[config.mk]
export PLATFORM = asap7
export DESIGN_NAME = dh_host_driver_flat
export DESIGN_NICKNAME = d
export VERILOG_FILES = /design/src/rtl/dh_pkg.sv /design/src/rtl/dh_host_driver_if.sv /design/src/rtl/dh_link_table.sv /design/src/rtl/dh_host_driver.sv /design/src/flat_wrapper.sv
export SDC_FILE = /design/constraint.sdc
export NUM_CORES = 1
export LEC_CHECK = 0
export BUFFER_PORTS_ARGS = -buffer_cell BUFx2_ASAP7_75t_R
export CORE_ASPECT_RATIO = 0.5
export CORE_MARGIN = 1.5
export CORE_UTILIZATION = 56
export CORNER = BC
export DETAILED_ROUTE_END_ITERATION = 8
export PLACE_DENSITY_LB_ADDON = 0.12
export SETUP_SLACK_MARGIN = 40.0
export SYNTH_ARGS = -nofsm -noshare
export SYNTH_HDL_FRONTEND = slang
export SYNTH_SLANG_ARGS = --single-unit
[constraint.sdc]
# times in ps, capacitances in fF
create_clock -name clk -period 270 [get_ports clk]
set_clock_uncertainty 10 [all_clocks]
set_input_delay 0 -clock clk [delete_from_list [all_inputs] [get_ports clk]]
set_output_delay 0 -clock clk [all_outputs]
set_load 5 [all_outputs]
[src/rtl/dh_pkg.sv]
// Shared widths, FSM states and link-parameter record for the DH host driver.
package dh_pkg;

  localparam int unsigned ANG_W     = 6;
  localparam int unsigned LEN_W     = 3;
  localparam int unsigned POS_W     = 9;
  localparam int unsigned NUM_LINKS = 4;
  localparam int unsigned IDX_W     = $clog2(NUM_LINKS);

  typedef enum logic [2:0] {
    IDLE,
    LINK,
    GAP,
    THETA,
    WAIT,
    RESP
  } state_t;

  typedef struct packed {
    logic signed [ANG_W-1:0] alpha;
    logic [LEN_W-1:0]        a;
    logic [LEN_W-1:0]        d;
  } dh_link_t;

endpackage

[src/rtl/dh_host_driver_if.sv]
// Input/output bus of the DH forward-kinematics core as seen by its initiator.
interface dh_host_driver_if;
  import dh_pkg::*;

  logic                    IN_VALID_1;
  logic                    IN_VALID_2;
  logic signed [ANG_W-1:0] ALPHA_I;
  logic [LEN_W-1:0]        A_I;
  logic [LEN_W-1:0]        D_I;
  logic signed [ANG_W-1:0] THETA_JOINT_1;
  logic signed [ANG_W-1:0] THETA_JOINT_2;
  logic signed [ANG_W-1:0] THETA_JOINT_3;
  logic signed [ANG_W-1:0] THETA_JOINT_4;
  logic                    OUT_VALID;
  logic signed [POS_W-1:0] OUT_X;
  logic signed [POS_W-1:0] OUT_Y;
  logic signed [POS_W-1:0] OUT_Z;

  modport master (
    output IN_VALID_1, IN_VALID_2, ALPHA_I, A_I, D_I,
    output THETA_JOINT_1, THETA_JOINT_2, THETA_JOINT_3, THETA_JOINT_4,
    input  OUT_VALID, OUT_X, OUT_Y, OUT_Z
  );

  modport slave (
    input  IN_VALID_1, IN_VALID_2, ALPHA_I, A_I, D_I,
    input  THETA_JOINT_1, THETA_JOINT_2, THETA_JOINT_3, THETA_JOINT_4,
    output OUT_VALID, OUT_X, OUT_Y, OUT_Z
  );

endinterface

[src/rtl/dh_link_table.sv]
// Link-parameter register file: one synchronous write port, one combinational read port.
module dh_link_table
  import dh_pkg::*;
(
  input  logic             clk,
  input  logic             rst,
  input  logic             we,
  input  logic [IDX_W-1:0] waddr,
  input  dh_link_t         wdata,
  input  logic [IDX_W-1:0] raddr,
  output dh_link_t         rdata_c
);

  dh_link_t entries [NUM_LINKS];

  always_ff @(posedge clk) begin
    if (rst) begin
      entries <= '{default: '0};
    end else if (we) begin
      entries[waddr] <= wdata;
    end
  end

  assign rdata_c = entries[raddr];

endmodule

[src/rtl/dh_host_driver.sv]
// Host-side initiator for the DH core: replays the link table and latched joint
// angles for each pose, then returns the core result (or a timeout) to the host.
module dh_host_driver
  import dh_pkg::*;
#(
  parameter int unsigned TIMEOUT = 1000
) (
  input  logic                    clk,
  input  logic                    rst,
  input  logic                    lt_we,
  input  logic [IDX_W-1:0]        lt_addr,
  input  logic signed [ANG_W-1:0] lt_alpha,
  input  logic [LEN_W-1:0]        lt_a,
  input  logic [LEN_W-1:0]        lt_d,
  input  logic                    cmd_valid,
  output logic                    cmd_ready,
  input  logic signed [ANG_W-1:0] cmd_theta1,
  input  logic signed [ANG_W-1:0] cmd_theta2,
  input  logic signed [ANG_W-1:0] cmd_theta3,
  input  logic signed [ANG_W-1:0] cmd_theta4,
  output logic                    res_valid,
  input  logic                    res_ready,
  output logic signed [POS_W-1:0] res_x,
  output logic signed [POS_W-1:0] res_y,
  output logic signed [POS_W-1:0] res_z,
  output logic                    res_timeout,
  output logic                    busy,
  output logic                    err_spurious,
  dh_host_driver_if.master        core
);

  localparam int unsigned CNT_W = $clog2(TIMEOUT + 1);

  state_t                  state_q, state_d;
  logic [IDX_W-1:0]        idx_q, idx_d;
  logic [CNT_W-1:0]        cnt_q, cnt_d;
  logic signed [ANG_W-1:0] theta_q [NUM_LINKS];
  logic signed [ANG_W-1:0] theta_d [NUM_LINKS];
  logic signed [ANG_W-1:0] cmd_theta [NUM_LINKS];
  logic signed [POS_W-1:0] res_x_d, res_y_d, res_z_d;
  logic                    res_timeout_d;
  logic                    err_d;

  logic                    iv1_q, iv1_d;
  logic                    iv2_q, iv2_d;
  logic signed [ANG_W-1:0] alpha_q, alpha_d;
  logic [LEN_W-1:0]        a_q, a_d;
  logic [LEN_W-1:0]        d_q, d_d;
  logic signed [ANG_W-1:0] th_q [NUM_LINKS];
  logic signed [ANG_W-1:0] th_d [NUM_LINKS];

  logic                    lt_wr;
  dh_link_t                lt_wdata;
  dh_link_t                link_rd;
  dh_link_t                link_nxt;

  assign cmd_theta[0] = cmd_theta1;
  assign cmd_theta[1] = cmd_theta2;
  assign cmd_theta[2] = cmd_theta3;
  assign cmd_theta[3] = cmd_theta4;

  // Host writes are only honoured while no pose is in flight
  assign lt_wr    = lt_we && !busy;
  assign lt_wdata = '{alpha: lt_alpha, a: lt_a, d: lt_d};

  dh_link_table u_link_table (
    .clk     (clk),
    .rst     (rst),
    .we      (lt_wr),
    .waddr   (lt_addr),
    .wdata   (lt_wdata),
    .raddr   (idx_d),
    .rdata_c (link_rd)
  );

  // A write landing in the accept cycle is visible to the first link beat
  assign link_nxt = (lt_wr && (lt_addr == idx_d)) ? lt_wdata : link_rd;

  // Next-state, sequencing and result capture
  always_comb begin
    state_d       = state_q;
    idx_d         = idx_q;
    cnt_d         = cnt_q;
    theta_d       = theta_q;
    res_x_d       = res_x;
    res_y_d       = res_y;
    res_z_d       = res_z;
    res_timeout_d = res_timeout;
    err_d         = err_spurious || (core.OUT_VALID && (state_q != WAIT));

    case (state_q)
      IDLE: begin
        if (cmd_valid && cmd_ready) begin
          state_d = LINK;
          idx_d   = '0;
          theta_d = cmd_theta;
        end
      end
      LINK: begin
        if (idx_q == IDX_W'(NUM_LINKS - 1)) begin
          state_d = GAP;
        end else begin
          idx_d = idx_q + IDX_W'(1);
        end
      end
      GAP: begin
        state_d = THETA;
      end
      THETA: begin
        state_d = WAIT;
        cnt_d   = '0;
      end
      WAIT: begin
        // Data arriving on the final count still wins over the timeout
        if (core.OUT_VALID) begin
          state_d       = RESP;
          res_x_d       = core.OUT_X;
          res_y_d       = core.OUT_Y;
          res_z_d       = core.OUT_Z;
          res_timeout_d = 1'b0;
        end else if (cnt_q == CNT_W'(TIMEOUT - 1)) begin
          state_d       = RESP;
          res_x_d       = '0;
          res_y_d       = '0;
          res_z_d       = '0;
          res_timeout_d = 1'b1;
        end else begin
          cnt_d = cnt_q + CNT_W'(1);
        end
      end
      RESP: begin
        if (res_ready) begin
          state_d = IDLE;
        end
      end
      default: begin
        state_d = IDLE;
      end
    endcase
  end

  // Core-side beats are decoded from the next state so they register in step with it
  always_comb begin
    iv1_d   = (state_d == LINK);
    iv2_d   = (state_d == THETA);
    alpha_d = '0;
    a_d     = '0;
    d_d     = '0;
    th_d    = '{default: '0};
    if (iv1_d) begin
      alpha_d = link_nxt.alpha;
      a_d     = link_nxt.a;
      d_d     = link_nxt.d;
    end
    if (iv2_d) begin
      th_d = theta_q;
    end
  end

  always_ff @(posedge clk) begin
    if (rst) begin
      state_q      <= IDLE;
      idx_q        <= '0;
      cnt_q        <= '0;
      theta_q      <= '{default: '0};
      cmd_ready    <= 1'b0;
      busy         <= 1'b0;
      res_valid    <= 1'b0;
      res_x        <= '0;
      res_y        <= '0;
      res_z        <= '0;
      res_timeout  <= 1'b0;
      err_spurious <= 1'b0;
      iv1_q        <= 1'b0;
      iv2_q        <= 1'b0;
      alpha_q      <= '0;
      a_q          <= '0;
      d_q          <= '0;
      th_q         <= '{default: '0};
    end else begin
      state_q      <= state_d;
      idx_q        <= idx_d;
      cnt_q        <= cnt_d;
      theta_q      <= theta_d;
      cmd_ready    <= (state_d == IDLE);
      busy         <= (state_d != IDLE);
      res_valid    <= (state_d == RESP);
      res_x        <= res_x_d;
      res_y        <= res_y_d;
      res_z        <= res_z_d;
      res_timeout  <= res_timeout_d;
      err_spurious <= err_d;
      iv1_q        <= iv1_d;
      iv2_q        <= iv2_d;
      alpha_q      <= alpha_d;
      a_q          <= a_d;
      d_q          <= d_d;
      th_q         <= th_d;
    end
  end

  assign core.IN_VALID_1    = iv1_q;
  assign core.IN_VALID_2    = iv2_q;
  assign core.ALPHA_I       = alpha_q;
  assign core.A_I           = a_q;
  assign core.D_I           = d_q;
  assign core.THETA_JOINT_1 = th_q[0];
  assign core.THETA_JOINT_2 = th_q[1];
  assign core.THETA_JOINT_3 = th_q[2];
  assign core.THETA_JOINT_4 = th_q[3];

endmodule

[src/flat_wrapper.sv]
// flat-port wrapper written by rule: the top's interface ports become plain ports
module dh_host_driver_flat import dh_pkg::*;
#(
  parameter int unsigned TIMEOUT = 1000
)
  (clk, rst, lt_we, lt_addr, lt_alpha, lt_a, lt_d, cmd_valid, cmd_ready, cmd_theta1, cmd_theta2, cmd_theta3, cmd_theta4, res_valid, res_ready, res_x, res_y, res_z, res_timeout, busy, err_spurious, core_IN_VALID_1, core_IN_VALID_2, core_ALPHA_I, core_A_I, core_D_I, core_THETA_JOINT_1, core_THETA_JOINT_2, core_THETA_JOINT_3, core_THETA_JOINT_4, core_OUT_VALID, core_OUT_X, core_OUT_Y, core_OUT_Z);
  dh_host_driver_if core_i ();
  input  logic clk;
  input  logic rst;
  input  logic lt_we;
  input  logic [IDX_W-1:0] lt_addr;
  input  logic signed [ANG_W-1:0] lt_alpha;
  input  logic [LEN_W-1:0] lt_a;
  input  logic [LEN_W-1:0] lt_d;
  input  logic cmd_valid;
  output logic cmd_ready;
  input  logic signed [ANG_W-1:0] cmd_theta1;
  input  logic signed [ANG_W-1:0] cmd_theta2;
  input  logic signed [ANG_W-1:0] cmd_theta3;
  input  logic signed [ANG_W-1:0] cmd_theta4;
  output logic res_valid;
  input  logic res_ready;
  output logic signed [POS_W-1:0] res_x;
  output logic signed [POS_W-1:0] res_y;
  output logic signed [POS_W-1:0] res_z;
  output logic res_timeout;
  output logic busy;
  output logic err_spurious;
  output wire logic [$bits(core_i.IN_VALID_1)-1:0] core_IN_VALID_1;
  output wire logic [$bits(core_i.IN_VALID_2)-1:0] core_IN_VALID_2;
  output wire logic [$bits(core_i.ALPHA_I)-1:0] core_ALPHA_I;
  output wire logic [$bits(core_i.A_I)-1:0] core_A_I;
  output wire logic [$bits(core_i.D_I)-1:0] core_D_I;
  output wire logic [$bits(core_i.THETA_JOINT_1)-1:0] core_THETA_JOINT_1;
  output wire logic [$bits(core_i.THETA_JOINT_2)-1:0] core_THETA_JOINT_2;
  output wire logic [$bits(core_i.THETA_JOINT_3)-1:0] core_THETA_JOINT_3;
  output wire logic [$bits(core_i.THETA_JOINT_4)-1:0] core_THETA_JOINT_4;
  input wire logic [$bits(core_i.OUT_VALID)-1:0] core_OUT_VALID;
  input wire logic [$bits(core_i.OUT_X)-1:0] core_OUT_X;
  input wire logic [$bits(core_i.OUT_Y)-1:0] core_OUT_Y;
  input wire logic [$bits(core_i.OUT_Z)-1:0] core_OUT_Z;
  assign core_IN_VALID_1 = core_i.IN_VALID_1;
  assign core_IN_VALID_2 = core_i.IN_VALID_2;
  assign core_ALPHA_I = core_i.ALPHA_I;
  assign core_A_I = core_i.A_I;
  assign core_D_I = core_i.D_I;
  assign core_THETA_JOINT_1 = core_i.THETA_JOINT_1;
  assign core_THETA_JOINT_2 = core_i.THETA_JOINT_2;
  assign core_THETA_JOINT_3 = core_i.THETA_JOINT_3;
  assign core_THETA_JOINT_4 = core_i.THETA_JOINT_4;
  assign core_i.OUT_VALID = core_OUT_VALID;
  assign core_i.OUT_X = core_OUT_X;
  assign core_i.OUT_Y = core_OUT_Y;
  assign core_i.OUT_Z = core_OUT_Z;
  dh_host_driver #(.TIMEOUT(TIMEOUT)) u_core (.clk(clk), .rst(rst), .lt_we(lt_we), .lt_addr(lt_addr), .lt_alpha(lt_alpha), .lt_a(lt_a), .lt_d(lt_d), .cmd_valid(cmd_valid), .cmd_ready(cmd_ready), .cmd_theta1(cmd_theta1), .cmd_theta2(cmd_theta2), .cmd_theta3(cmd_theta3), .cmd_theta4(cmd_theta4), .res_valid(res_valid), .res_ready(res_ready), .res_x(res_x), .res_y(res_y), .res_z(res_z), .res_timeout(res_timeout), .busy(busy), .err_spurious(err_spurious), .core(core_i));
endmodule
# Word level (Yosys, flattened, before mapping)
# Cells that the tools add are included.
[word_totals]
register_bits = 157
latchBits = 0
ram_bits = 0
rom_bits = 0
input_bits = 71
output_inout_bits = 70
word_cells = 101
memories = 0
[classes]
n_addsub = 2
n_mul = 0
n_div = 0
order_cmp = 3
n_eq_ne = 14
shift = 0
n_mux = 25
bitwise_logic = 4
reduce_logical = 17
[ops]
columns = ["cell", "count"]
rows = [
  ["48-bit bitwise mux", 1],
  ["12-bit 2-to-1 mux", 4],
  ["9-bit 2-to-1 mux", 4],
  ["12-bit binary-select mux with 2-bit select", 1],
  ["12-bit demux with 2-bit select", 1],
  ["10-bit 2-to-1 mux", 2],
  ["10-bit case mux with 2 select lines", 1],
  ["3-bit case mux with 6 select lines", 1],
  ["3-bit 2-to-1 mux", 5],
  ["10-bit by 1-bit adder with 10-bit output (second input constant)", 1],
  ["10-bit equality test (second input constant)", 1],
  ["3-bit by 2-bit equality test with 1-bit output (second input constant)", 3],
  ["3-bit equality test (second input constant)", 3],
  ["3-bit by 1-bit equality test with 1-bit output (second input constant)", 2],
  ["3-bit >= comparator (second input constant)", 2],
  ["3-bit zero test", 2],
  ["2-bit NOT with 3-bit output", 2],
  ["1-bit logical AND", 5],
  ["2-bit 2-to-1 mux", 2],
  ["2-bit != test (second input constant)", 2],
  ["2-bit case mux with 2 select lines", 1],
  ["2-bit AND reduction", 2],
  ["2-bit nonzero test", 2],
  ["2-bit OR reduction", 2],
  ["other kinds (11)", 13],
]

# Longest topological paths before layout
# Gate-level depths: netlist of run 1.
[depth]
ltp_word = 8
depth_mapped = 9
mapped_depth_nobuf = 6

# Cells and area by module
# From an unflattened synthesis of run 1, not the netlist that was laid out.
[unflattened]
cells_unflattened = 749
hier_area_um2 = 102.366
[by_module_without_submodules]
columns = ["module", "n_inst", "cells_each", "area_each_um2", "seq_area_each_um2"]
rows = [
  ["dh_host_driver", 1, 469, 65.945, 31.784],
  ["dh_link_table", 1, 280, 36.421, 13.997],
]

# Worst setup path before layout of run 1
# Ideal clock, no wire load.
[synth_timing]
path_kind = "reg2reg"
start = "register u_core.cnt_q[0]"
end = "register u_core.cnt_q[5]"
setup_time_ps = 15.1
t_arrival_ps = 207.0
required_time_ps = 244.9
slack_ps = 37.9
stages_incl_launch_ff = 7
path_buffers = 0
period_less_slack_ps = 232.1
cell_sequence = "DFFHQNx1 -> OR3x2 -> OR5x1 -> AOI21x1 -> OR4x1 -> XOR2x2 -> AND2x2"
[synth_between]
elab_chain_len = 4
elab_cells_between_ends = 7
classes_between = "add/sub (1); eq/ne (2); mux (3); reduce/logical (1)"
[synth_lines]
columns = ["element", "line_no", "text"]
rows = [
  ["start, declared", "dh_host_driver.sv:36", "logic [CNT_W-1:0] cnt_q, cnt_d;"],
  ["start signal, assigned", "dh_host_driver.sv:183", "cnt_q <= cnt_d;"],
  ["10-bit by 1-bit adder with 10-bit output", "dh_host_driver.sv:128", "cnt_d = cnt_q + CNT_W'(1);"],
  ["10-bit 2-to-1 mux", "dh_host_driver.sv:121", "end else if (cnt_q == CNT_W'(TIMEOUT - 1)) begin"],
  ["10-bit 2-to-1 mux", "dh_host_driver.sv:115", "if (core.OUT_VALID) begin"],
  ["10-bit case mux with 2 select lines", "dh_host_driver.sv:91", "case (state_q)"],
]
# Several ways; a longest one is shown, not always the timed one. The select of a mux whose other input is x is not followed.
# A chain may end at the register's enable or synchronous reset.

# Worst setup path in the final report of run 1
[layout_timing]
start = "register u_core.state_q[2]"
end = "register u_core.theta_q[15] in the netlist's numbering"
[layout_between]
elab_chain_len = 2
[layout_lines]
columns = ["element", "line_no", "text"]
rows = [
  ["start, declared", "dh_host_driver.sv:34", "state_t state_q, state_d;"],
  ["start signal, assigned", "dh_host_driver.sv:181", "state_q <= state_d;"],
  ["3-bit zero test", "dh_host_driver.sv:91", ""],
  ["2-bit AND reduction (no line)", "--", ""],
  ["end signal, assigned", "dh_host_driver.sv:184", "theta_q <= theta_d;"],
  ["end, declared", "dh_host_driver.sv:37", "logic signed [ANG_W-1:0] theta_q [NUM_LINKS];"],
]
# Every way passes these cells.

==> results of run 1 <==
-- power groups by stage --
| stage | clock network (mW) | logic, mW | registers, mW |
|---|---|---|---|
| floorplan | 0 | 0.159 | 0.971 |
| global placement | 0 | 0.197 | 0.974 |
| detailed placement | 0 | 0.197 | 0.974 |
| CTS | 0.997 | 0.258 | 0.947 |
| global route | 1.02 | 0.327 | 0.948 |
| finish | 0.999 | 0.315 | 0.947 |
-- repair_timing --
action / in CTS / in global routing
setup buffers: 2 / 7
gates resized for setup: 3 / 7
hold endpoints to repair: 137 / 51
pin swaps: 2 / 5
hold buffers: 180 / 141
endpoints found under the setup margin: 42 / 52
gates cloned: 3 / 3
-- worst max-delay path: stages, from the launching register on --
cell and delay, ps:
DFFHQNx2 53, NAND2x2 12, OR4x2 42, BUFx4f 31, NAND2x1 23, OA211x2 24
-- per-layer routing --
layer  up-vias  routed length, µm  track usage [%]
M6           0                  0                0
M3         613               1290             20.8
M7           -                  0                0
M2        4449                833             20.4
M5           0                111             3.18
M1        3260                  -                -
M4         125                303             3.76
-- cell families (layout without fill, tap and decap cells) --
kind of cell / after synthesis / after routing / share of synthesized area, %
and+or+nand+nor: 224 / 225 / 21.4
AOI/OAI and AO/OA: 158 / 162 / 20.5
DFF: 157 / 157 / 48.5
buffers and inverters: 140 / 606 / 8.55
xor gates and xnor gates: 6 / 7 / 1.02
-- area by class of cell --
type / instances / area, µm² / share of cell area (%)
timing repair buffer: 488 / 36.3 / 26.7
clock buffer: 24 / 5.50 / 4.04
clock inverter: 8 / 1.12 / 0.825
multi-input combinational: 394 / 41.6 / 30.5
sequential: 157 / 45.8 / 33.7
inverter: 86 / 3.83 / 2.82
tap: 66 / 1.92 / 1.41
-- per-stage QoR --
| step | setup WS (ps) | instances |
|---|---|---|
| 5_1_grt | 37.7 | 1223 |
| 3_3_place_gp | 20.0 | 855 |
| 2_1_floorplan | 41.5 | 685 |
| 3_5_place_dp | 20.1 | 855 |
| 4_1_cts | 42.7 | 1072 |
| 6_report | 34.1 | 1223 |
-- cell usage after synthesis (all sizes together), types with 2 or more instances --
library cell,instances
AND3,9
AOI21,3
OA21,6
AND2,39
NAND3,4
AND4,4
INV,86
XNOR2,3
AO32,27
BUF,54
OA211,87
AO21,5
OR4,8
NOR2,33
OR3,39
OAI21,3
OA22,20
AO31,2
OA31,3
DFFHQN,157
NAND2,87
XOR2,3
-- worst max-delay path by stage --
| stage | startpoint | endpoint | slack (ps) | depth (start not counted) |
|---|---|---|---|---|
| 2_1_floorplan | u_core.state_q[2] | u_core.core.ALPHA_I[3] | 42 | 7 |
| 3_3_place_gp | u_core.state_q[2] | u_core.core.ALPHA_I[2] | 20 | 6 |
| 3_5_place_dp | u_core.cnt_q[1] | u_core.res_x[6] | 20 | 6 |
| 4_1_cts | u_core.cnt_q[1] | u_core.res_z[8] | 43 | 7 |
| 5_1_grt | u_core.state_q[2] | u_core.theta_q[15] | 38 | 5 |
| 6_report | u_core.state_q[2] | u_core.theta_q[15] | 34 | 5 |
-- sequential cells by signal, indices dropped and copies added, names as in the netlist, 2 cells and up --
signal,flops
u_core.idx_q,2
u_core.core.THETA_JOINT_3,6
u_core.core.A_I,3
u_core.core.THETA_JOINT_1,6
u_core.core.THETA_JOINT_2,6
u_core.theta_q,24
u_core.u_link_table.entries,48
u_core.core.D_I,3
u_core.res_z,9
u_core.core.THETA_JOINT_4,6
u_core.res_x,9
u_core.res_y,9
u_core.core.ALPHA_I,6
u_core.cnt_q,10
u_core.state_q,3
==> key figures, run 1 <==
Detailed routing
  – Number of vias after detailed routing: 8447
  – First-pass detailed-route iteration total: 4
  – Remaining number of nets flagged by the antenna check after routing: 0
  – Detailed-route wire length: between 2 and 3 mm
  – Post-DR vias/cell: around 7
  – DR WL/cell: 2.07 µm
  – DRC violations left: 0
  – Initial DRC count: roughly 270

Placement
  – Cell area reported after detailed placement: between 100 and 150 µm²
  – Dpl hpwl: 1.31 mm
  – Final weighted congestion in routability-driven placement: 0.562
  – I/O Buffers: 140

Power
  – Flop pwr share: about two fifths
  – Leakage power: 88.4 nW
  – Final total power: about 2.3 mW
  – Combinational share of power: between 10% and 20%
  – Clk network pwr share: between 40% and 50%
  – Fraction of power spent switching nets: about a quarter
  – Worst IR Drop VDD: 6950 µV
  – Net switching power figure: about 0.56 mW
  – Internal Power: 1.70 mW
  – PwrDens: ~17000 mW/mm²

Setup path
  – Startpoint type of the worst setup path: flip-flop
  – Kind of end point of the critical path: flip-flop
  – Critical setup path kind: reg -> reg
  – Largest fanout on the critical path: 50
  – Worst r2r path cells: 5
  – Data required time of the worst path: around 310 ps
  – Reg-to-Reg Start: u_core.state_q[2]
  – Endpoint arrival time on the critical path: approximately 280 ps
  – R2R Path End: u_core.theta_q[15]
  – Register-to-register setup slack: about 34 ps

Timing
  – Setup tns final: 0 ps
  – Minimum period implied by the final worst setup slack: about 240 ps
  – Headroom to the max-slew limit: around 62%
  – Slew Viols, Final: 0
  – Share of the clock period used by the worst path after layout: between 80 and 90%
  – Hold Fails Final Rpt: 0
  – Worst hold slack after final layout: approximately 1.5 ps
  – Setup repair after global routing missed its margin: no
  – Number of setup violations in the final report: 0
  – Worst-Margin Slew: about 120 ps
  – Fmax: about 4200 MHz

Logic synthesis
  – Area contributors post-synth: DFFHQNx1 (48%), OA211x2 (11%), NAND2x1 (8.0%)
  – Synthesized instance count: between 600 and 700
  – FFs w/ async S/R, synth: 0%
  – Dominant cell type by area after synthesis: DFFHQNx1
  – Yosys synthesis warning count: 1
  – Post-synthesis net count: between 700 and 800
  – Share of the synthesized area in the top cell type: between 40 and 50%
  – Register bit count reported by yosys: 157
  – Most used DFF post-synth: DFFHQNx1
  – Post-synthesis cell area: roughly 94 µm²
  – Post-synthesis cell type count: 33
  – Share of the yosys chip area belonging to registers: 48.5%
  – Mean instance size in the synthesized netlist: around 0.14 µm²

CTS
  – Number of clock sinks: about 160
  – Clock insertion delay at the later pin of the skew report: around 63 ps
  – CTS tree: built
  – Clock-pin slew on the worst setup and hold paths: between 10 and 15 ps
  – Maximum buffer depth of the clock tree: 2
  – # H-tree levels: 4
  – Number of buffers added by the clock tree synthesis step: 17
  – Buffer type at the clock tree root: BUFx4

Finish
  – Most frequent cells in the layout: BUFx2 (461), DFFHQNx1 (155), OA211x2 (87)
  – Post-Layout Inst Area: 136 µm²
  – Growth of design area from synthesis to finish: 44.0%
  – Count of filler cells inserted in the layout: about 600
  – # nets final: 1215
  – Fraction of layout instances using a drive strength above 1: 60.3%
  – Most common cell after layout, fill and taps aside: BUFx2
  – Core utilization of the finished layout: 83.4%
  – N_diodes: 0

Floorplan
  – Die boundary height: around 12 µm
  – Boundary pin count: approximately 140
  – Initial core utilization: roughly 58%
  – Die Footprint: between 200 and 300 µm²
  – Core Footprint: about 160 µm²
  – Floorplan row count: 33
  – Die width: between 20 and 25 µm

Worst hold path
  – Hold Path Depth: 7
  – Origin of the worst min-delay path: core_OUT_X[6]
  – Hold crit path type: in -> reg
  – End of the worst hold path: u_core.res_x[6]

GRT
  – Number of global-route vias before repair: ~7300
  – Pin count of the biggest net entering global routing: slightly above 50
  – Global-route usage over all layers: 9.92%
  – Aggregate global routing overflow: 0
  – Global-route wire length before repair: 3.39 mm

Status
  – Run status: finished, final reports clean

Flow run
  – Maximum capacitance violations: 0
Note: power is estimated with default switching activity, not from simulation.
==> inputs of run 2 (changes only) <==
--- a/config.mk
+++ b/config.mk
@@ -6,13 +6,14 @@
 export NUM_CORES = 1
 export LEC_CHECK = 0
 export BUFFER_PORTS_ARGS = -buffer_cell BUFx2_ASAP7_75t_R
-export CORE_ASPECT_RATIO = 0.5
+export CORE_ASPECT_RATIO = 1.75
 export CORE_MARGIN = 1.5
 export CORE_UTILIZATION = 56
 export CORNER = BC
 export DETAILED_ROUTE_END_ITERATION = 8
 export PLACE_DENSITY_LB_ADDON = 0.12
 export SETUP_SLACK_MARGIN = 40.0
+export SLEW_MARGIN = 20
 export SYNTH_ARGS = -nofsm -noshare
 export SYNTH_HDL_FRONTEND = slang
 export SYNTH_SLANG_ARGS = --single-unit
==> key figures, run 2 (synthesis gave the netlist of run 1 again) <==
CTS
  – Clock insertion delay at the later pin of the skew report: roughly 63 ps
  – Buffer type at the clock tree root: BUFx4
  – Number of clock sinks: approximately 160
  – Number of buffers added by the clock tree synthesis step: 17
  – Maximum buffer depth of the clock tree: 2
  – CTS tree: built
  – # H-tree levels: 4
  – Clock-pin slew on the worst setup and hold paths: ~11 ps

Finish
  – Most frequent cells in the layout: BUFx2 (458), DFFHQNx1 (156), OA211x2 (87)
  – Sequential cell area: 45.8 µm²
  – # nets final: about 1200
  – Multi-input combinational cell area: ~40 µm²
  – Count of filler cells inserted in the layout: ~620
  – Flip-flop count of the largest register after layout: 48
  – Register with the most flip-flops: u_core.u_link_table.entries
  – Fraction of layout instances using a drive strength above 1: between 50 and 60%
  – Count of placed standard cells in the final layout, fillers left out: ~1300
  – Largest registers: u_core.u_link_table.entries: 48 flops, u_core.theta_q: 24 flops, u_core.cnt_q: 10 flops
  – Core utilization of the finished layout: 81.3%
  – Growth of design area from synthesis to finish: 43.2%
  – N_diodes: 0
  – Most common cell after layout, fill and taps aside: BUFx2

Detailed routing
  – Detailed-route wire length: between 2 and 3 mm
  – Routed length on M4: 235 µm
  – Initial DRC count: just under 200
  – Remaining number of nets flagged by the antenna check after routing: 0
  – Number of vias after detailed routing: approximately 8400
  – First-pass detailed-route iteration total: 4
  – DR WL/cell: 2.03 µm
  – Post-DR vias/cell: 6.59
  – M2 routed wirelength after detailed routing: 761 µm
  – M3 Routed Length: approximately 1.5 mm
  – DRC violations left: 0

Status
  – Run status: finished, final reports clean

GRT
  – Global-route wire length before repair: approximately 3.4 mm
  – Number of global-route vias before repair: approximately 7400
  – Global-route usage over all layers: roughly a tenth
  – Aggregate global routing overflow: 0
  – Pin count of the biggest net entering global routing: 50

Flow run
  – Maximum capacitance violations: 0

Floorplan
  – Initial core utilization: between 50% and 60%
  – Die width: about 13 µm
  – Core Footprint: roughly 170 µm²
  – Die boundary height: around 20 µm
  – Die Footprint: about 260 µm²
  – Floorplan row count: 63
  – Boundary pin count: around 140

Timing
  – Hold Fails Final Rpt: 0
  – Setup repair after global routing missed its margin: no
  – Number of setup violations in the final report: 0
  – Fmax: 4370 MHz
  – Worst-Margin Slew: around 100 ps
  – Final Worst Setup Slack: approximately 41 ps
  – Share of the clock period used by the worst path after layout: a little over four fifths
  – Minimum period implied by the final worst setup slack: between 200 and 250 ps
  – Headroom to the max-slew limit: roughly two thirds
  – Setup tns final: 0 ps
  – Slew Viols, Final: 0

Worst hold path
  – Hold crit path type: in -> reg

Setup path
  – Kind of end point of the critical path: flip-flop
  – Cells along the critical path: NAND2x2 > OR4x2 > BUFx5 > NAND2x1 > OA211x2
  – Critical setup path kind: reg -> reg
  – Count of buffering cells on the critical path with inverters included: 1
  – Startpoint type of the worst setup path: flip-flop
  – Delay of the slowest critical-path stage: roughly 54 ps
  – Slowest cell on the critical path: DFFHQNx2
  – Endpoint arrival time on the critical path: between 200 and 300 ps
  – Largest fanout on the critical path: 49
  – Data required time of the worst path: about 310 ps
  – Gate family responsible for the most delay along the worst path: simple AND/OR/NAND/NOR gates

Power
  – Worst IR Drop VDD: around 7500 µV
  – PwrDens: approximately 15000 mW/mm²
  – Leakage power: 86.5 nW

Placement
  – Dpl cells: roughly 900
  – Dpl hpwl: around 1.4 mm
  – Final weighted congestion in routability-driven placement: 0.560
  – I/O Buffers: between 100 and 150
  – Worst setup timing slack at the placement stage: around 24 ps
## run 2: worst register-to-register path, stage delays in order (launching register included)
cell	delay, ps
DFFHQNx2	54
NAND2x2	14
OR4x2	42
BUFx5	33
NAND2x1	45
OA211x2	23
## run 2: area by class of cell
type	count	area share, %
Sequential cell	157	33.9
Tap cell	126	2.72
Clock buffer	23	3.35
Inverter	86	2.81
Timing Repair Buffer	486	26.7
Clock inverter	5	0.270
Multi-Input combinational cell	390	30.3
## run 2: per-layer routing
metal | GRT usage, % | part of all wire (%)
M2 | 17.8 | 29
M3 | 23.5 | 56
M4 | 3.65 | 9.1
M5 | 3.68 | 4.9
M6 | 0 | 0
M7 | 0 | 0
## run 2: path summary, 6_finish.rpt
check,start,to,slack [ps],depth (start not counted)
max reg2reg,u_core.state_q[2],u_core.theta_q[21],41,5
min reg2reg,u_core.theta_q[1],u_core.core.THETA_JOINT_4[1],27,1
max,u_core.state_q[2],u_core.theta_q[21],41,5
min,lt_alpha[1],u_core.u_link_table.entries[31],1,6
## run 2: power by group
part | total [mW] | switching, mW | internal, mW
combinational | 0.309 | 0.137 | 0.172
sequential | 0.948 | 0.0244 | 0.924
clock | 0.803 | 0.327 | 0.476
total | 2.06 | 0.489 | 1.57
## run 2: per-stage QoR
| step | hold slack [ps] | total power [mW] | instance area [µm²] |
|---|---|---|---|
| floorplan | -0.0336 | 1.13 | 94.5 |
| global placement | 11.6 | 1.17 | 106 |
| detailed placement | 11.3 | 1.17 | 106 |
| CTS | -32.4 | 2.01 | 126 |
| global route | -0.147 | 2.10 | 135 |
| finish | 1.03 | 2.06 | 135 |
## run 2: timing repair
item	in CTS	in global routing
gates resized for setup	3	6
setup buffers	6	5
hold buffers	193	123
endpoints found under the setup margin	35	38
pin swaps	2	3
gates cloned	1	2
endpoints found under the hold margin	155	49
==> inputs of run 3 (changes only) <==
--- a/config.mk
+++ b/config.mk
@@ -5,10 +5,11 @@
 export SDC_FILE = /design/constraint.sdc
 export NUM_CORES = 1
 export LEC_CHECK = 0
+export ABC_AREA = 1
 export BUFFER_PORTS_ARGS = -buffer_cell BUFx2_ASAP7_75t_R
 export CORE_ASPECT_RATIO = 1.75
 export CORE_MARGIN = 1.5
-export CORE_UTILIZATION = 56
+export CORE_UTILIZATION = 52
 export CORNER = BC
 export DETAILED_ROUTE_END_ITERATION = 8
 export PLACE_DENSITY_LB_ADDON = 0.12
==> constraint.sdc (replaced) <==
# times in ps, capacitances in fF
create_clock -name clk -period 205 [get_ports clk]
set_clock_uncertainty 10 [all_clocks]
set_input_delay 0 -clock clk [delete_from_list [all_inputs] [get_ports clk]]
set_output_delay 0 -clock clk [all_outputs]
set_load 5 [all_outputs]
==> key figures, run 3 <==
Logic synthesis
  – List of most frequent post-synthesis cells: DFFHQNx1 (157), INVx1 (145), NAND2x1 (97)
  – Most frequent cell after synthesis: DFFHQNx1
  – Register bit count reported by yosys: 157
  – Share of the synthesized area in the top cell type: 42.8%
  – Post-synthesis cell type count: 25
  – FFs w/ async S/R, synth: 0%
  – Synthesized instance count: around 850
  – Yosys synthesis warning count: 1
  – Post-synthesis cell area: ~110 µm²
  – Dominant cell type by area after synthesis: DFFHQNx1
  – Area contributors post-synth: DFFHQNx1 (43%), NAND2x1 (7.9%), AOI21x1 (7.0%)
  – Mean instance size in the synthesized netlist: between 0.1 and 0.15 µm²
  – Post-synthesis net count: between 900 and 1000
  – Share of the yosys chip area belonging to registers: a little over two fifths
  – Most used DFF post-synth: DFFHQNx1

Setup path
  – Data required time of the worst path: 251 ps
  – Gate family responsible for the most delay along the worst path: simple AND/OR/NAND/NOR gates
  – Startpoint type of the worst setup path: flip-flop
  – WP depth: 11
  – Kind of end point of the critical path: flip-flop
  – Worst r2r path cells: 11
  – Count of buffering cells on the critical path with inverters included: 3
  – Endpoint arrival time on the critical path: ~270 ps
  – Critical setup path kind: reg -> reg
  – Slowest cell on the critical path: DFFHQNx1
  – Most prevalent standard cell on the critical path: NOR2x2
  – Delay of the slowest critical-path stage: 45 ps
  – Cells along the critical path: BUFx3 > NOR2x1 > NAND2x1 > AOI21x1 > NOR2x2 > INVx2 > NAND2x2 > NOR2x2 > BUFx6f > NOR2x2 > NOR2x2
  – Largest fanout on the critical path: 6
  – Register-to-register setup slack: -14 ps

Power
  – Final total power: between 3 and 4 mW
  – Worst IR Drop VDD: between 10000 and 15000 µV
  – Leakage power: approximately 120 nW
  – PwrDens: slightly below 20000 mW/mm²

Timing
  – Share of the clock period used by the worst path after layout: 107%
  – Worst hold slack after final layout: 3.72 ps
  – Final Worst Setup Slack: -14.4 ps
  – Number of setup violations in the final report: 44
  – Minimum period implied by the final worst setup slack: 219 ps
  – Headroom to the max-slew limit: between 70% and 80%
  – Setup repair after global routing missed its margin: yes
  – Worst-Margin Slew: roughly 65 ps
  – Fmax: 4560 MHz
  – Setup tns final: -269 ps
  – Slew Viols, Final: 0
  – Hold Fails Final Rpt: 0

Worst hold path
  – Hold crit path type: in -> reg
  – Hold Path Depth: 8

Detailed routing
  – M3 Routed Length: between 1.5 and 2 mm
  – DR WL/cell: roughly 2.2 µm
  – Routed length on M4: between 300 and 400 µm
  – Post-DR vias/cell: 6.48
  – First-pass detailed-route iteration total: 4
  – M2 routed wirelength after detailed routing: a little under 1 mm
  – DRC violations left: 0
  – Remaining number of nets flagged by the antenna check after routing: 0
  – Detailed-route wire length: 3.38 mm
  – Number of vias after detailed routing: between 9000 and 10000
  – Initial DRC count: ~130

Finish
  – Multi-input combinational cell area: approximately 53 µm²
  – Growth of design area from synthesis to finish: 53.5%
  – N_diodes: 0
  – Most common cell after layout, fill and taps aside: BUFx2
  – Register with the most flip-flops: u_core.u_link_table.entries
  – Post-Layout Inst Area: 164 µm²
  – Fraction of layout instances using a drive strength above 1: a little under 60%
  – Largest registers: u_core.u_link_table.entries: 48 flops, u_core.theta_q: 24 flops, u_core.cnt_q: 10 flops
  – Sequential cell area: approximately 46 µm²
  – Flip-flop count of the largest register after layout: 48
  – Count of filler cells inserted in the layout: 757
  – Most frequent cells in the layout: BUFx2 (459), DFFHQNx1 (153), INVx1 (137)
  – # nets final: between 1000 and 1500

GRT
  – Number of global-route vias before repair: roughly 9000
  – Pin count of the biggest net entering global routing: 39
  – Aggregate global routing overflow: 0
  – Global-route wire length before repair: about 4.5 mm
  – Global-route usage over all layers: between 10% and 20%

CTS
  – Clock insertion delay at the later pin of the skew report: 64 ps
  – # H-tree levels: 4
  – Number of clock sinks: roughly 160
  – Buffer type at the clock tree root: BUFx4
  – Clock-pin slew on the worst setup and hold paths: roughly 15 ps
  – Number of buffers added by the clock tree synthesis step: 17
  – Maximum buffer depth of the clock tree: 2
  – CTS tree: built

Floorplan
  – Initial core utilization: a little over half
  – Die boundary height: ~22 µm
  – Floorplan row count: between 60 and 70
  – Boundary pin count: ~140
  – Die width: about 14 µm
  – Die Footprint: between 300 and 400 µm²
  – Core Footprint: between 200 and 250 µm²

Placement
  – I/O Buffers: 140
  – Final weighted congestion in routability-driven placement: 0.533
  – Cell area reported after detailed placement: roughly 120 µm²
  – Dpl hpwl: roughly 1.6 mm
  – Worst setup timing slack at the placement stage: -10.6 ps

Flow run
  – Maximum capacitance violations: 0

Status
  – Run status: complete, but fails checks
  – Violations in the final reports: setup timing
-- run 3: changes by cell type in the layout (fill, tap and decap cells not counted), sizes merged, moves of 27 or more --
cell,previous run,this run
BUF,509,583
INV,91,152
AOI21,3,64
OR3,39,0
AO32,27,0
OA211,87,60
AND3,9,46
OAI21,3,45
-- run 3: kinds of logic after synthesis --
| family | count (synthesis) | share of synthesized area (%) |
|---|---|---|
| AO/OA/AOI/OAI | 226 | 23.5 |
| XOR/XNOR | 3 | 0.450 |
| buffers and inverters | 204 | 10.3 |
| flip-flops | 157 | 42.8 |
| AND/OR/NAND/NOR | 255 | 23.0 |
-- run 3: routing by layer --
| metal | vias to the layer above | share of wire [%] | GRT usage, % |
|---|---|---|---|
| M1 | 3734 | - | - |
| M7 | - | 0 | 0 |
| M4 | 124 | 11 | 3.99 |
| M6 | 0 | 0 | 0 |
| M2 | 5209 | 29 | 20.8 |
| M5 | 0 | 3.8 | 3.25 |
| M3 | 794 | 56 | 26.9 |
-- run 3: worst paths after layout --
kind / from / endpoint
min: lt_d[1] / u_core.core.D_I[1]
max: u_core.state_q[0] / u_core.core.D_I[1]
min reg2reg: u_core.cnt_q[3] / u_core.cnt_q[3]
max reg2reg: u_core.state_q[0] / u_core.core.D_I[1]
-- run 3: worst reg2reg max path, delay by kind of cell, from the launching register on --
kind	cells	stage delay [ps]
AO/OA/AOI/OAI	1	21
AND/OR/NAND/NOR	7	84
buffers and inverters	3	51
flip-flops	1	45
-- run 3: final cells by class --
cell class              instances  share of cell area (%)
clock buffers                  22                    3.26
repair buffers                561                    28.6
inverters                     149                    4.15
clock inverters                10                    1.58
flip-flops and latches        157                    27.9
well taps                     138                    2.45
multi-input cells             484                    32.1
-- run 3: per-stage QoR --
stage | std cells | util (%)
global placement | 1132 | 61.6
floorplan | 845 | -
detailed placement | 1132 | 61.6
global route | 1521 | 81.6
CTS | 1437 | 78.0
finish | 1521 | 81.6
-- run 3: where the power goes --
part	internal, mW	switching, mW	total [mW]
clock	0.796	0.553	1.35
combinational	0.313	0.293	0.606
sequential	1.22	0.0361	1.26
total	2.33	0.882	3.21
-- run 3: what timing repair did --
item                       CTS  global route
setup endpoints to repair  128           123
hold buffers               241            79
setup buffers               16             3
gates resized for setup    102            21
cloned                      16             2
hold endpoints to repair   146            36
pin swaps                   28             8
